**config.mk**
```make
export PLATFORM = ihp-sg13g2
export DESIGN_NAME = tnn_feature_sequencer
export DESIGN_NICKNAME = d
export VERILOG_FILES = /design/src/rtl/tnn_pkg.sv /design/src/rtl/tnn_feat_quant.sv /design/src/rtl/tnn_feature_sequencer.sv
export SDC_FILE = /design/constraint.sdc
export NUM_CORES = 1
export LEC_CHECK = 0
export BUFFER_PORTS_ARGS = -buffer_cell sg13g2_buf_4
export CELL_PAD_IN_SITES_DETAIL_PLACEMENT = 1
export CELL_PAD_IN_SITES_GLOBAL_PLACEMENT = 1
export CORE_ASPECT_RATIO = 2
export CORE_MARGIN = 30
export CORE_UTILIZATION = 35
export DETAILED_ROUTE_END_ITERATION = 12
export GPL_ROUTABILITY_DRIVEN = 0
export MAX_ROUTING_LAYER = Metal4
export PLACE_DENSITY_LB_ADDON = 0.1
export SYNTH_ARGS = -nofsm -noshare
export SYNTH_HDL_FRONTEND = slang
export SYNTH_HIERARCHICAL = 1
export SYNTH_SLANG_ARGS = --single-unit
```
**constraint.sdc**
```tcl
create_clock -name clk -period 1.7 [get_ports clk]
set_input_delay 0.34 -clock clk [delete_from_list [all_inputs] [get_ports clk]]
set_output_delay 0.34 -clock clk [all_outputs]
set_load 0.02 [all_outputs]
```
**src/rtl/tnn_pkg.sv**
```systemverilog
`timescale 1ns/1ps
`default_nettype none
// ==========================================================================
// tnn_pkg : shared widths, sequencer state type, threshold unpack helper
// Rev 1.0
// ==========================================================================
package tnn_pkg;

  localparam int FEAT_N = 7;
  localparam int RAW_W  = 8;
  localparam int Q_W    = 2;
  localparam int N_LVL  = 3;

  typedef enum logic [1:0] {
    COLLECT = 2'd0,
    DRAIN   = 2'd1,
    EVAL    = 2'd2,
    HOLD    = 2'd3
  } state_t;

  // Bit offset of threshold `lvl` of feature `feat` in the packed THRESH vector.
  function automatic int thresh_lsb(input int feat, input int lvl, input int raw_w);
    return (feat * N_LVL + lvl) * raw_w;
  endfunction

endpackage
`default_nettype wire

```
**src/rtl/tnn_feat_quant.sv**
```systemverilog
`timescale 1ns/1ps
`default_nettype none
// ==========================================================================
// tnn_feat_quant : one raw sample -> 2-bit level against ascending thresholds
// Rev 1.0
// ==========================================================================
module tnn_feat_quant #(
  parameter int RAW_W = tnn_pkg::RAW_W,
  parameter int Q_W   = tnn_pkg::Q_W
) (
  input  logic [RAW_W-1:0] x,
  input  logic [RAW_W-1:0] t0,
  input  logic [RAW_W-1:0] t1,
  input  logic [RAW_W-1:0] t2,
  output logic [Q_W-1:0]   q
);

  always_comb begin
    if (x >= t2)      q = Q_W'(3);
    else if (x >= t1) q = Q_W'(2);
    else if (x >= t0) q = Q_W'(1);
    else              q = Q_W'(0);
  end

endmodule
`default_nettype wire

```
**src/rtl/tnn_feature_sequencer.sv**
```systemverilog
`timescale 1ns/1ps
`default_nettype none
// ==========================================================================
// tnn_feature_sequencer : assembles quantized feature frames for the TNN core
// and returns its registered class over valid/ready.  Rev 1.0
// ==========================================================================
module tnn_feature_sequencer #(
  parameter int FEAT_N = tnn_pkg::FEAT_N,
  parameter int RAW_W  = tnn_pkg::RAW_W,
  parameter int Q_W    = tnn_pkg::Q_W,
  parameter logic [FEAT_N*3*RAW_W-1:0] THRESH = {FEAT_N{8'd192, 8'd128, 8'd64}}
) (
  input  logic                  clk,
  input  logic                  rst_n,
  input  logic                  s_valid,
  output logic                  s_ready,
  input  logic [RAW_W-1:0]      s_data,
  input  logic                  s_last,
  output logic [FEAT_N*Q_W-1:0] cls_vec,
  input  logic                  cls_bit,
  output logic                  m_valid,
  input  logic                  m_ready,
  output logic                  m_class,
  output logic                  m_err
);

  import tnn_pkg::state_t;
  import tnn_pkg::COLLECT;
  import tnn_pkg::DRAIN;
  import tnn_pkg::EVAL;
  import tnn_pkg::HOLD;
  import tnn_pkg::thresh_lsb;

  localparam int IDX_W = (FEAT_N > 1) ? $clog2(FEAT_N) : 1;
  localparam logic [IDX_W-1:0] LAST_IDX = IDX_W'(FEAT_N - 1);

  state_t                state;
  state_t                state_nx;
  logic [IDX_W-1:0]      idx;
  logic [FEAT_N*Q_W-1:0] vec;
  logic                  s_ready_r;
  logic                  s_ready_nx;
  logic                  s_hs;
  logic                  at_last;
  logic [Q_W-1:0]        q;
  logic [RAW_W-1:0]      thr [FEAT_N][3];

  for (genvar f = 0; f < FEAT_N; f++) begin : g_feat
    for (genvar l = 0; l < 3; l++) begin : g_lvl
      assign thr[f][l] = THRESH[thresh_lsb(f, l, RAW_W) +: RAW_W];
    end
  end

  tnn_feat_quant #(
    .RAW_W (RAW_W),
    .Q_W   (Q_W)
  ) u_quant (
    .x  (s_data),
    .t0 (thr[idx][0]),
    .t1 (thr[idx][1]),
    .t2 (thr[idx][2]),
    .q  (q)
  );

  assign s_hs    = s_valid && s_ready_r;
  assign at_last = (idx == LAST_IDX);

  always_ff @(posedge clk or negedge rst_n) begin
    if (!rst_n) begin
      state     <= COLLECT;
      s_ready_r <= 1'b0;
    end else begin
      state     <= state_nx;
      s_ready_r <= s_ready_nx;
    end
  end

  always_comb begin
    state_nx = state;
    case (state)
      COLLECT: begin
        if (s_hs) begin
          if (s_last)       state_nx = at_last ? EVAL : HOLD;
          else if (at_last) state_nx = DRAIN;
        end
      end
      DRAIN:   if (s_hs && s_last) state_nx = HOLD;
      EVAL:    state_nx = HOLD;
      HOLD:    if (m_ready) state_nx = COLLECT;
      default: state_nx = COLLECT;
    endcase
  end

  // s_ready is registered from the next state so it never sees m_ready combinationally.
  always_comb begin
    s_ready_nx = (state_nx == COLLECT) || (state_nx == DRAIN);
    m_valid    = (state == HOLD);
  end

  always_ff @(posedge clk or negedge rst_n) begin
    if (!rst_n) begin
      idx     <= '0;
      vec     <= '0;
      m_class <= 1'b0;
      m_err   <= 1'b0;
    end else begin
      case (state)
        COLLECT: begin
          if (s_hs) begin
            vec[idx*Q_W +: Q_W] <= q;
            idx <= (s_last || at_last) ? '0 : idx + 1'b1;
            if (s_last && !at_last) begin
              m_class <= 1'b0;
              m_err   <= 1'b1;
            end
          end
        end
        DRAIN: begin
          if (s_hs && s_last) begin
            m_class <= 1'b0;
            m_err   <= 1'b1;
          end
        end
        EVAL: begin
          m_class <= cls_bit;
          m_err   <= 1'b0;
        end
        default: ;
      endcase
    end
  end

  assign s_ready = s_ready_r;
  assign cls_vec = vec;

endmodule
`default_nettype wire

```
* After elaboration in Yosys (flattened, before gate mapping)
Memory sizes are Yosys's and may differ from the RTL's.
Cells that the tools add are included.
** Storage, ports and cells
- Memory bits (read-only) :: 192
- Memories :: 1
- Output and inout bits :: 18
- Register bits :: 22
- Input bits :: 14
- Word-level logic and storage cells :: 57
** Memories
- (no name shown) :: words 8, width 24, rd ports 1, clocked after Yosys merged registers in 0, wr ports 0, RTL line tnn_feature_sequencer.sv:61 : .t2 (thr[idx][2]),
** Operators by class
- Bitwise logic cells :: 1
- Multiplexer cells :: 22
- Order comparisons :: 4
- Eq/ne operators :: 8
- Shift operators :: 2
- Add/sub/neg operators :: 2
- Reductions and logical operators :: 11
** Operators with widths (number)
- 2-to-1 mux 24 bit :: 2
- negator 4 -> 34 bit :: 1
- variable shift 2 x 34 -> 14 bit, first input constant :: 1
- indexed part select 2 x 34 -> 14 bit :: 1
- greater-or-equal comparator 8 bit :: 3
- bitwise mux 14 bit :: 1
- 2-to-1 mux 2 bit :: 7
- 2-to-1 mux 1 bit :: 8
- one-hot mux 2 bit (4 select lines) :: 1
- inequality test 2 bit, second input constant :: 3
- one-hot mux 1 bit (3 select lines) :: 2
- == test 2 x 1 -> 1 bit, second input constant :: 2
- == test 2 bit, second input constant :: 2
- greater-or-equal comparator 4 bit, second input constant :: 1
- zero test 2 bit :: 2
- NOT 3 -> 4 bit :: 1
- AND reduction 4 bit :: 1
- adder 3 x 1 -> 3 bit, second input constant :: 1
- == test 3 bit, second input constant :: 1
- logical AND 1 bit :: 3
- 2-to-1 mux 3 bit :: 1
- nonzero test 3 bit :: 1
- logical OR 1 bit :: 2
- AND reduction 2 bit :: 1
- zero test 1 bit :: 1

* Depth between registers and ports, before layout
Gate-level depths: netlist of run 1.
- Word-level depth :: 10
- Gate-level depth with buffers :: 8
- Mapped depth without buffers :: 8

* Cells and area by module
The synthesis of run 1 kept the hierarchy.
** Modules (own cells, without submodules)
- tnn_feature_sequencer :: sequential area each 1077.8 um2, area each 1848.8 um2, times used 1, cells each 87
- tnn_feat_quant :: sequential area each 0.0 um2, area each 867.1 um2, times used 1, cells each 94

* Worst setup path before layout of run 1
No wires, ideal clock.
- Path type :: input to register
- Start :: input port s_data[2]
- End :: register vec[0], in the netlist cls_vec[0]
- Required time :: 1.578 ns
- Path slack :: 0.370 ns
- Arrival time :: 1.208 ns
- Stages :: 8
- Setup time :: 0.122 ns
- Buffers on the path :: 0
- Path through :: nand2b_1 > nor2_1 > nor4_1 > a221oi_1 > nand2b_1 > nor3_1 > or4_1 > mux2_1
** Between the ends
- Word-level cells in the longest chain between the ends :: 6
- Elaborated cells on any way between the ends :: 8
- Classes of those cells :: order compare (3); shift (1); mux (4)
** Ends and longest elaborated chain
- start, declared :: RTL line tnn_feature_sequencer.sv:17 : input logic [RAW_W-1:0] s_data,
- greater-or-equal comparator 8 bit :: RTL line tnn_feat_quant.sv:21 : else if (x >= t0) q = Q_W'(1);
- 2-to-1 mux 1 bit :: RTL line tnn_feat_quant.sv:21
- 2-to-1 mux 2 bit :: RTL line tnn_feat_quant.sv:20 : else if (x >= t1) q = Q_W'(2);
- 2-to-1 mux 2 bit * :: RTL line tnn_feat_quant.sv:19 : if (x >= t2) q = Q_W'(3);
- named net q[0] :: RTL line tnn_feature_sequencer.sv:45 : logic [Q_W-1:0] q;
- indexed part select 2 x 34 -> 14 bit * :: RTL line tnn_feature_sequencer.sv:110 : vec[idx*Q_W +: Q_W] <= q;
- bitwise mux 14 bit * :: RTL line tnn_feature_sequencer.sv:110
- end signal, assigned by index :: RTL line tnn_feature_sequencer.sv:110
- end, declared :: RTL line tnn_feature_sequencer.sv:40 : logic [FEAT_N*Q_W-1:0] vec;
The timed path passes the listed nets; every way through them passes the cells marked *.
A chain may end at the register's enable or synchronous reset.

* Worst setup path after layout of run 1
- Start :: input port s_data[2]
- End :: register vec[12], in the netlist cls_vec[12]
The elaborated chain is that of the path after synthesis.

==> impl_metrics.py, run 1 <==
metrics = {
    "global_route": {
        "metal4_usage": 0,
        "grt_util_metal2": 0.109,
        "grt_usage": 0.0494,
        "grt_pass1_vias": 1337,
        "grt_use_metal3": 0.0410,
        "grt-ovfl-total": 0,
        "top_usage_layer": "Metal2",
        "grt_pass1_wl_mm": 8.63,
        "antenna_found_initial": 0,
        "grt_max_degree": 9,
    },
    "synthesis": {
        "avgSynthCellArea_sq_um": 15.0,
        "synth_top_cell_by_area": "dfrbpq_1",
        "yosys_warnings": 4,
        "synth_area_sq_mm": 0.00272,
        "yosys-top-cells-area": "dfrbpq_1 (40%), mux2_1 (9.4%), nand2b_1 (6.3%)",
        "ys_ff_latch": 22,
        "yosysSeqAreaShare": 0.397,
        "ys.flop_type": "dfrbpq_1",
        "synth_cell_types": 31,
        "synth_top_area_share": 0.397,
        "netlist_instances": 181,
    },
    "floorplan": {
        "row_count": 32,
        "initial_utilization": 0.363,
        "fp.dieW_um": 122,
        "io_pins": 32,
        "die_h_um": 185,
        "dieArea_sq_mm": 0.0226,
        "nWellTaps": 0,
        "coreArea_sq_mm": 0.00749,
    },
    "clock_tree": {
        "cts_hold_buf": 0,
        "cts_tree": "done",
        "path_clk_slew_ps": 40,
        "cts-root-buf": "buf_4",
        "cts_buffer_depth": 2,
        "htreeDepth": 2,
        "cts_resized": 0,
        "cts_setup_buffers": 0,
        "cts_buffers": 5,
        "cts.sinks": 22,
        "clkLatencyLatePin_ps": 190,
    },
    "routing": {
        "firstDrtPassIters": 4,
        "drtIter0Drc": 68,
        "viasPerCell": 4.82,
        "wirelength_mm": 5.64,
        "drc_errors": 0,
        "wl_per_cell_um": 20.7,
        "ant_nets": 0,
        "route.vias.total": 1315,
    },
    "setup_path": {
        "worstPathMaxFanout": 7,
        "worstSetupPathType": "in2reg",
        "r2r_start": "state[1]",
        "cp-end-kind": "flop",
        "max_stage_delay_ps": 220,
        "rrSetupSlack_ps": 600,
        "path_buf_inv": 1,
        "cp_common_cell": "nand2b_1",
        "slowest_stage": "nor4_1",
        "r2r_cells": 5,
        "critical_path.top_delay_family": "simple AND/OR/NAND/NOR gates",
        "reg2reg_to": "idx[0]",
        "startpoint": "s_data[2]",
        "cp-start-kind": "primary input",
        "required_ps": 1770,
        "cp_cell_sequence": "buf_4, nand2b_1, nor2_1, nor4_1, a221oi_1, nand2b_1, nor3_1, or4_1, mux2_1",
        "crit_arrival_ps": 1480,
    },
    "pwr": {
        "p_leak_nw": 230,
        "peakVddDrop_v": 0.00207,
        "power_density_mw_per_mm2": 500,
        "intPower_mw": 1.34,
        "swShare": 0.262,
        "seqPwrFrac": 0.571,
        "p_switching_mw": 0.475,
        "p_comb_frac": 0.308,
        "clkPwrFrac": 0.121,
    },
    "hold_path": {
        "min_path_type": "reg2reg",
        "whs_path_depth": 2,
        "hold_end": "m_err",
        "min_from": "m_err",
    },
    "sta": {
        "fin_crit_sh": 0.831,
        "rsz0062_at_grt": "false",
        "finalHoldViolCount": 0,
        "setup_ws_ps": 287,
        "setup_viol": 0,
        "min_period_ps": 1410,
        "finalSetupTns_ps": 0,
        "fmax_mhz": 708,
        "slew_headroom": 0.883,
        "fin_skew_ps": 5.37,
        "tightest_slew_ps": 293,
        "drv_fanout": 0,
        "slew_viol_final": 0,
    },
    "final_layout": {
        "layout.nets": 287,
        "final_common_cell": "tielo",
        "antenna_cells": 0,
        "post-route-util": 0.484,
        "drive_above_1_share": 0.165,
        "area_delta_synth_final_pct": 33.4,
        "final_cell_mix": "tielo (42), buf_4 (36), dfrbpq_1 (22)",
    },
    "placed_design": {
        "place_ws_ps": 92.2,
        "place_hpwl_mm": 4.91,
        "portBuffers": 31,
    },
    "status": {
        "status": "finished clean",
    },
    "run": {
        "cap_violations": 0,
    },
}
==> synthesized netlist by cell type, drive strengths merged (2+ instances only) <==
library cell	count
nand3	4
and2	3
nor2b	13
mux2	14
nand2b	20
o21ai	12
or2	8
a21oi	6
nand4	2
buf	3
nor3	4
dfrbpq	22
a22oi	5
inv	13
nor4	7
a21o	4
a221oi	7
nand2	12
nor2	16
==> cells by family after synthesis <==
group	after synthesis	synth area share
and+or+nand+nor	92	0.322
muxes	14	0.0935
xor gates and xnor gates	1	0.00534
DFF	22	0.397
AOI/OAI and AO/OA	34	0.136
buffers and inverters	16	0.0408
other	2	0.00534
==> layer usage <==
| metal | vias up | wire length, um |
|---|---|---|
| Metal4 | 0 | 159 |
| Metal1 | 778 | - |
| Metal2 | 526 | 3750 |
| Metal5 | - | 0 |
| Metal3 | 11 | 1730 |
==> worst register-to-register path: cells and delay by family (launching register included) <==
| kind | cells | stage delay, ps |
|---|---|---|
| compound gates | 1 | 90 |
| buf+inv | 1 | 160 |
| flops | 1 | 230 |
| simple gates | 3 | 510 |
==> state kept, by name, indices dropped and copies added, names as in the netlist <==
register,count
state,2
s_ready,1
m_err,1
m_class,1
cls_vec,14
idx,3
==> per-stage QoR <==
step           std cells  hold slack, ps  power (mW)  area, sq um
5_1_grt              273             321        1.91         3620
4_1_cts              273             307        1.83         3620
3_3_place_gp         266             286        1.61         3540
2_1_floorplan        233             328        1.35         3090
3_5_place_dp         266             295        1.61         3540
6_report             273             303        1.81         3620
==> area by class of cell <==
cell class	count	area, sq um
clock buffers	5	72.6
clock inverters	2	10.9
fillers	558	3870
inverters	13	70.8
multi-input cells	141	1510
flip-flops and latches	22	1080
tie cells	54	392
repair buffers	36	486
==> worst max path at each step <==
stage / cells after the start / endpoint / slack (ps)
3_3_place_gp: 9 / cls_vec[6] / 130
6_report: 9 / cls_vec[12] / 290
5_1_grt: 9 / cls_vec[2] / 180
2_1_floorplan: 8 / cls_vec[0] / 370
4_1_cts: 9 / cls_vec[12] / 280
3_5_place_dp: 9 / cls_vec[12] / 90
==> power by group through the flow <==
stage / combinational, mW / sequential (mW) / clock, mW
after floorplan: 0.266 / 1.08 / 0
after global placement: 0.563 / 1.04 / 0
after detailed placement: 0.566 / 1.04 / 0
after CTS: 0.569 / 1.04 / 0.226
after global routing: 0.614 / 1.05 / 0.249
final: 0.557 / 1.03 / 0.219
No activity file was read; power rests on OpenSTA's default activity.
==> run 2: changes to the inputs <==
Settings changed: ABC_AREA from default to 1, CORE_ASPECT_RATIO 2 to default.
Clock period 1.7 ns to 1.13 ns, I/O delays scaled along.
==> impl_metrics.py, run 2 <==
metrics = {
    "status": {
        "status": "finished clean",
    },
    "setup_path": {
        "startpoint": "idx[1]",
        "worstPathMaxFanout": 7,
        "cp-start-kind": "flop",
        "rrSetupSlack_ps": 160,
        "endpoint": "cls_vec[13]",
        "crit_arrival_ps": 1040,
        "worstSetupPathType": "reg2reg",
        "r2r_cells": 5,
        "cp-end-kind": "flop",
        "required_ps": 1200,
        "r2r_start": "idx[1]",
        "reg2reg_to": "cls_vec[13]",
    },
    "clock_tree": {
        "cts-root-buf": "buf_4",
        "path_clk_slew_ps": 40,
        "cts.sinks": 22,
        "clkLatencyLatePin_ps": 190,
        "cts_buffers": 5,
        "cts_setup_buffers": 0,
        "cts_resized": 0,
        "cts_hold_buf": 0,
        "cts_buffer_depth": 2,
        "cts_tree": "done",
        "htreeDepth": 2,
    },
    "sta": {
        "slew_headroom": 0.896,
        "fmax_mhz": 1030,
        "fin_skew_ps": 2.62,
        "rsz0062_at_grt": "false",
        "fin_crit_sh": 0.860,
        "drv_fanout": 0,
        "min_period_ps": 971,
        "finalHoldViolCount": 0,
        "setup_viol": 0,
        "setup_ws_ps": 159,
        "tightest_slew_ps": 261,
        "slew_viol_final": 0,
    },
    "final_layout": {
        "antenna_cells": 0,
        "layout.nets": 309,
        "final_common_cell": "nand2_1",
        "final_cell_mix": "nand2_1 (62), buf_4 (36), inv_1 (35)",
        "stdcell_area_sq_mm": 0.00349,
        "largest_reg_flops": 14,
        "seq_area_sq_mm": 0.00108,
        "area_delta_synth_final_pct": 34.6,
        "n_fill_cell": 564,
        "drive_above_1_share": 0.183,
        "multi_input_area_sq_mm": 0.00125,
    },
    "synthesis": {
        "ys_ff_latch": 22,
        "yosysSeqAreaShare": 0.415,
        "yosys-top-cells-area": "dfrbpq_1 (42%), nand2_1 (17%), inv_1 (6.9%)",
        "avgSynthCellArea_sq_um": 12.6,
        "synth_top_area_share": 0.415,
        "yosys_warnings": 4,
        "synth_most_common_cell": "nand2_1",
        "netlist_instances": 206,
        "synth_top_cell_by_area": "dfrbpq_1",
        "synth_common_cells": "nand2_1 (62), inv_1 (33), dfrbpq_1 (22)",
        "ys.flop_type": "dfrbpq_1",
        "synth_area_sq_mm": 0.00259,
        "synth_cell_types": 25,
    },
    "hold_path": {
        "min_path_type": "in2reg",
    },
    "placed_design": {
        "place_hpwl_mm": 4.61,
        "place_ws_ps": -39.1,
        "place_area_sq_mm": 0.00340,
        "portBuffers": 31,
    },
    "routing": {
        "viasPerCell": 4.66,
        "wl_metal4_um": 46,
        "top_layer_used": "Metal4",
        "wl_metal3_mm": 2.45,
        "route.vias.total": 1375,
        "firstDrtPassIters": 5,
        "wl_per_cell_um": 18.3,
        "drc_errors": 0,
        "wirelength_mm": 5.41,
        "drtIter0Drc": 27,
        "metal2Wirelength_mm": 2.90,
        "ant_nets": 0,
    },
    "run": {
        "cap_violations": 0,
    },
    "global_route": {
        "grt_max_degree": 9,
        "antenna_found_initial": 0,
        "grt-ovfl-total": 0,
        "grt_usage": 0.0493,
        "grt_pass1_wl_mm": 8.69,
        "grt_pass1_vias": 1518,
    },
    "floorplan": {
        "nWellTaps": 0,
        "initial_utilization": 0.365,
        "io_pins": 32,
        "coreArea_sq_mm": 0.00711,
        "dieArea_sq_mm": 0.0213,
        "fp.dieW_um": 146,
        "die_h_um": 146,
        "row_count": 22,
    },
    "pwr": {
        "power_density_mw_per_mm2": 810,
        "peakVddDrop_v": 0.00593,
        "p_leak_nw": 208,
    },
}
==> run 2: cell count changes in the layout (fill, tap and decap cells not counted), sizes merged, moves of 8 or more <==
cell and change:
nor2b -10, a22oi +8, nand3 +8, nand2b -14, nand2 +56, mux2 -14, inv +23, buf +10
tielo -9
==> run 2: layout make-up <==
class / count / area share
Timing Repair Buffer: 46 / 0.166
Clock inverter: 2 / 0.00312
Sequential cell: 22 / 0.309
Clock buffer: 5 / 0.0208
Tie cell: 41 / 0.0852
Multi-Input combinational cell: 143 / 0.358
Inverter: 36 / 0.0587
==> run 2: stage by stage <==
stage                     instances  hold slack, ps  power, mW  utilization  setup TNS, ps
after global routing            295             187       3.00        0.492              0
after detailed placement        288             283       2.52        0.479           -169
after floorplan                 245             323       2.08            -              0
after CTS                       295             193       2.87        0.491              0
after global placement          288             277       2.50        0.479          -49.3
final                           295             202       2.83        0.492              0
==> run 2: cell families (layout without fill, tap and decap cells) <==
family	after synthesis	after routing	synth area share
xor gates and xnor gates	3	3	0.0168
DFF	22	22	0.415
AOI/OAI and AO/OA	27	27	0.103
and+or+nand+nor	113	113	0.359
buffers and inverters	39	89	0.100
other	2	41	0.00560
==> run 2: how the worst min path moves through the flow <==
stage	endpoint	slack, ps	start	cells past startpoint
finish	m_class	200	cls_bit	3
global route	m_class	190	cls_bit	3
CTS	m_class	190	cls_bit	3
detailed placement	cls_vec[11]	280	cls_vec[11]	2
global placement	cls_vec[11]	280	cls_vec[11]	2
floorplan	cls_vec[0]	320	rst_n	0
==> run 2: power by group <==
part	total [mW]	switching, mW	internal [mW]
Clock	0.339	0.170	0.168
Combinational	0.949	0.515	0.433
Sequential	1.54	0.123	1.42
Total	2.83	0.809	2.02
==> run 2: metal layers <==
| metal | global-route usage | vias up |
|---|---|---|
| Metal5 | - | - |
| Metal4 | 0 | 0 |
| Metal2 | 0.0861 | 560 |
| Metal1 | - | 807 |
| Metal3 | 0.0591 | 8 |
==> run 2: critical path, stage by stage, from the launching register on <==
cell,delay (ps)
dfrbpq_1,250
inv_1,90
nor2_1,90
nand2_1,100
nor3_1,200
o21ai_1,110
==> run 3: changes to the inputs <==
Settings changed: ABC_AREA 1 to default, BUFFER_PORTS_ARGS -buffer_cell sg13g2_buf_4 to -buffer_cell sg13g2_buf_2, CELL_PAD_IN_SITES_DETAIL_PLACEMENT 1 to default, CELL_PAD_IN_SITES_GLOBAL_PLACEMENT 1 to default, CORE_ASPECT_RATIO from default to 2, PLACE_DENSITY_LB_ADDON 0.1 to default.
==> impl_metrics.py, run 3 (synthesized netlist as in run 1, its figures left out) <==
metrics = {
    "sta": {
        "fin_crit_sh": 1.03,
        "slew_viol_final": 0,
        "fin_skew_ps": 7.13,
        "setup_ws_ps": -37.6,
        "finalHoldViolCount": 0,
        "slew_headroom": 0.919,
        "fmax_mhz": 856,
        "tightest_slew_ps": 204,
        "drv_fanout": 0,
        "rsz0062_at_grt": "true",
        "setup_viol": 7,
        "min_period_ps": 1170,
    },
    "global_route": {
        "grt_usage": 0.0465,
        "grt_pass1_wl_mm": 8.32,
        "grt-ovfl-total": 0,
        "grt_max_degree": 9,
        "grt_pass1_vias": 1332,
        "antenna_found_initial": 0,
    },
    "floorplan": {
        "initial_utilization": 0.363,
        "io_pins": 32,
        "coreArea_sq_mm": 0.00749,
        "row_count": 32,
        "fp.dieW_um": 122,
        "dieArea_sq_mm": 0.0226,
        "die_h_um": 185,
        "nWellTaps": 0,
    },
    "clock_tree": {
        "cts_buffers": 5,
        "cts.sinks": 22,
        "htreeDepth": 2,
        "cts-root-buf": "buf_4",
        "clkLatencyLatePin_ps": 190,
        "cts_tree": "done",
        "path_clk_slew_ps": 50,
        "cts_buffer_depth": 2,
    },
    "setup_path": {
        "r2r_start": "s_ready",
        "worstSetupPathType": "in2reg",
        "required_ps": 1200,
        "worstPathMaxFanout": 7,
        "cp-end-kind": "flop",
        "rrSetupSlack_ps": 110,
        "cp_common_cell": "nand2b_2",
        "r2r_cells": 4,
        "max_stage_delay_ps": 290,
        "reg2reg_to": "cls_vec[0]",
        "cp_cell_sequence": "buf_16, nand2b_2, nand4_1, a221oi_1, nand2b_2, nor3_2, or4_1, mux2_1",
        "slowest_stage": "or4_1",
        "cp-start-kind": "primary input",
        "crit_arrival_ps": 1240,
    },
    "routing": {
        "wirelength_mm": 5.49,
        "ant_nets": 0,
        "route.vias.total": 1348,
        "viasPerCell": 4.62,
        "firstDrtPassIters": 4,
        "drc_errors": 0,
        "wl_per_cell_um": 18.8,
        "drtIter0Drc": 90,
    },
    "final_layout": {
        "final_common_cell": "tielo",
        "area_delta_synth_final_pct": 37.3,
        "stdcell_count": 292,
        "layout.nets": 306,
        "post-route-util": 0.498,
        "largest_reg_flops": 14,
        "drive_above_1_share": 0.185,
        "antenna_cells": 0,
        "final_cell_mix": "tielo (42), buf_2 (29), dfrbpq_1 (22), buf_1 (22), nand2b_1 (17)",
    },
    "placed_design": {
        "placed_cells": 284,
        "place_hpwl_mm": 4.61,
        "place_ws_ps": -224,
        "portBuffers": 31,
    },
    "hold_path": {
        "hold_end": "m_class",
        "whs_path_depth": 3,
        "min_path_type": "in2reg",
        "min_from": "cls_bit",
    },
    "pwr": {
        "p_total_mw": 2.68,
        "p_leak_nw": 249,
        "power_density_mw_per_mm2": 719,
        "peakVddDrop_v": 0.00229,
    },
    "run": {
        "cap_violations": 0,
    },
    "status": {
        "violations": "setup timing",
        "status": "complete, but fails checks",
    },
}
[run 3: cell count changes in the layout (fill, tap and decap cells not counted), moves of 10 or more]
cell | before | now
nand2_1 | 62 | 12
inv_1 | 35 | 15
buf_4 | 36 | 6
buf_2 | 2 | 29
nand2b_1 | 5 | 17
buf_1 | 12 | 22
mux2_1 | 0 | 14
[run 3: repair_timing]
item,in CTS,in global routing
pin swaps,2,6
hold endpoints to repair,0,0
gates resized for setup,1,10
setup endpoints to repair,7,14
setup buffers,0,1
cloned,0,0
hold buffers,0,0
[run 3: area by class of cell]
type | count | area (sq um)
clock inverter | 2 | 10.9
timing repair buffer | 55 | 552
tie | 54 | 392
fill | 466 | 3760
clock buffer | 5 | 72.6
multi-input combinational | 141 | 1550
sequential | 22 | 1080
inverter | 13 | 70.8
[run 3: through the flow]
| step | setup TNS, ps | hold slack, ps | instance area (sq um) |
|---|---|---|---|
| 2_1_floorplan | -521 | 323 | 3110 |
| 3_3_place_gp | -2560 | 281 | 3520 |
| 3_5_place_dp | -2880 | 282 | 3520 |
| 4_1_cts | -66.0 | 256 | 3620 |
| 5_1_grt | -1110 | 256 | 3730 |
| 6_report | -203 | 260 | 3730 |
[run 3: per-layer routing]
layer	GRT usage	wire, um	vias to the layer above
Metal5	-	0	-
Metal4	0	32	0
Metal3	0.0400	1820	10
Metal2	0.101	3630	524
Metal1	-	-	814
[run 3: power breakdown]
part           internal [mW]  switching [mW]
Clock                  0.168           0.174
Sequential              1.41           0.110
Combinational          0.384           0.436
[run 3: worst max-delay path, delay by kind of cell]
family | cells | cell delay (ps)
AO/OA/AOI/OAI | 1 | 170
buffers and inverters | 1 | 60
multiplexers | 1 | 150
AND/OR/NAND/NOR | 5 | 630
[run 3: worst max-delay path by stage]
stage | from | end | slack (ps) | cells after the start
2_1_floorplan | s_data[2] | cls_vec[0] | -70 | 8
4_1_cts | s_data[2] | cls_vec[12] | -20 | 9
6_report | s_data[2] | cls_vec[12] | -40 | 8
5_1_grt | s_data[2] | cls_vec[12] | -110 | 8
3_5_place_dp | s_data[2] | cls_vec[12] | -220 | 8
3_3_place_gp | s_data[2] | cls_vec[0] | -190 | 9
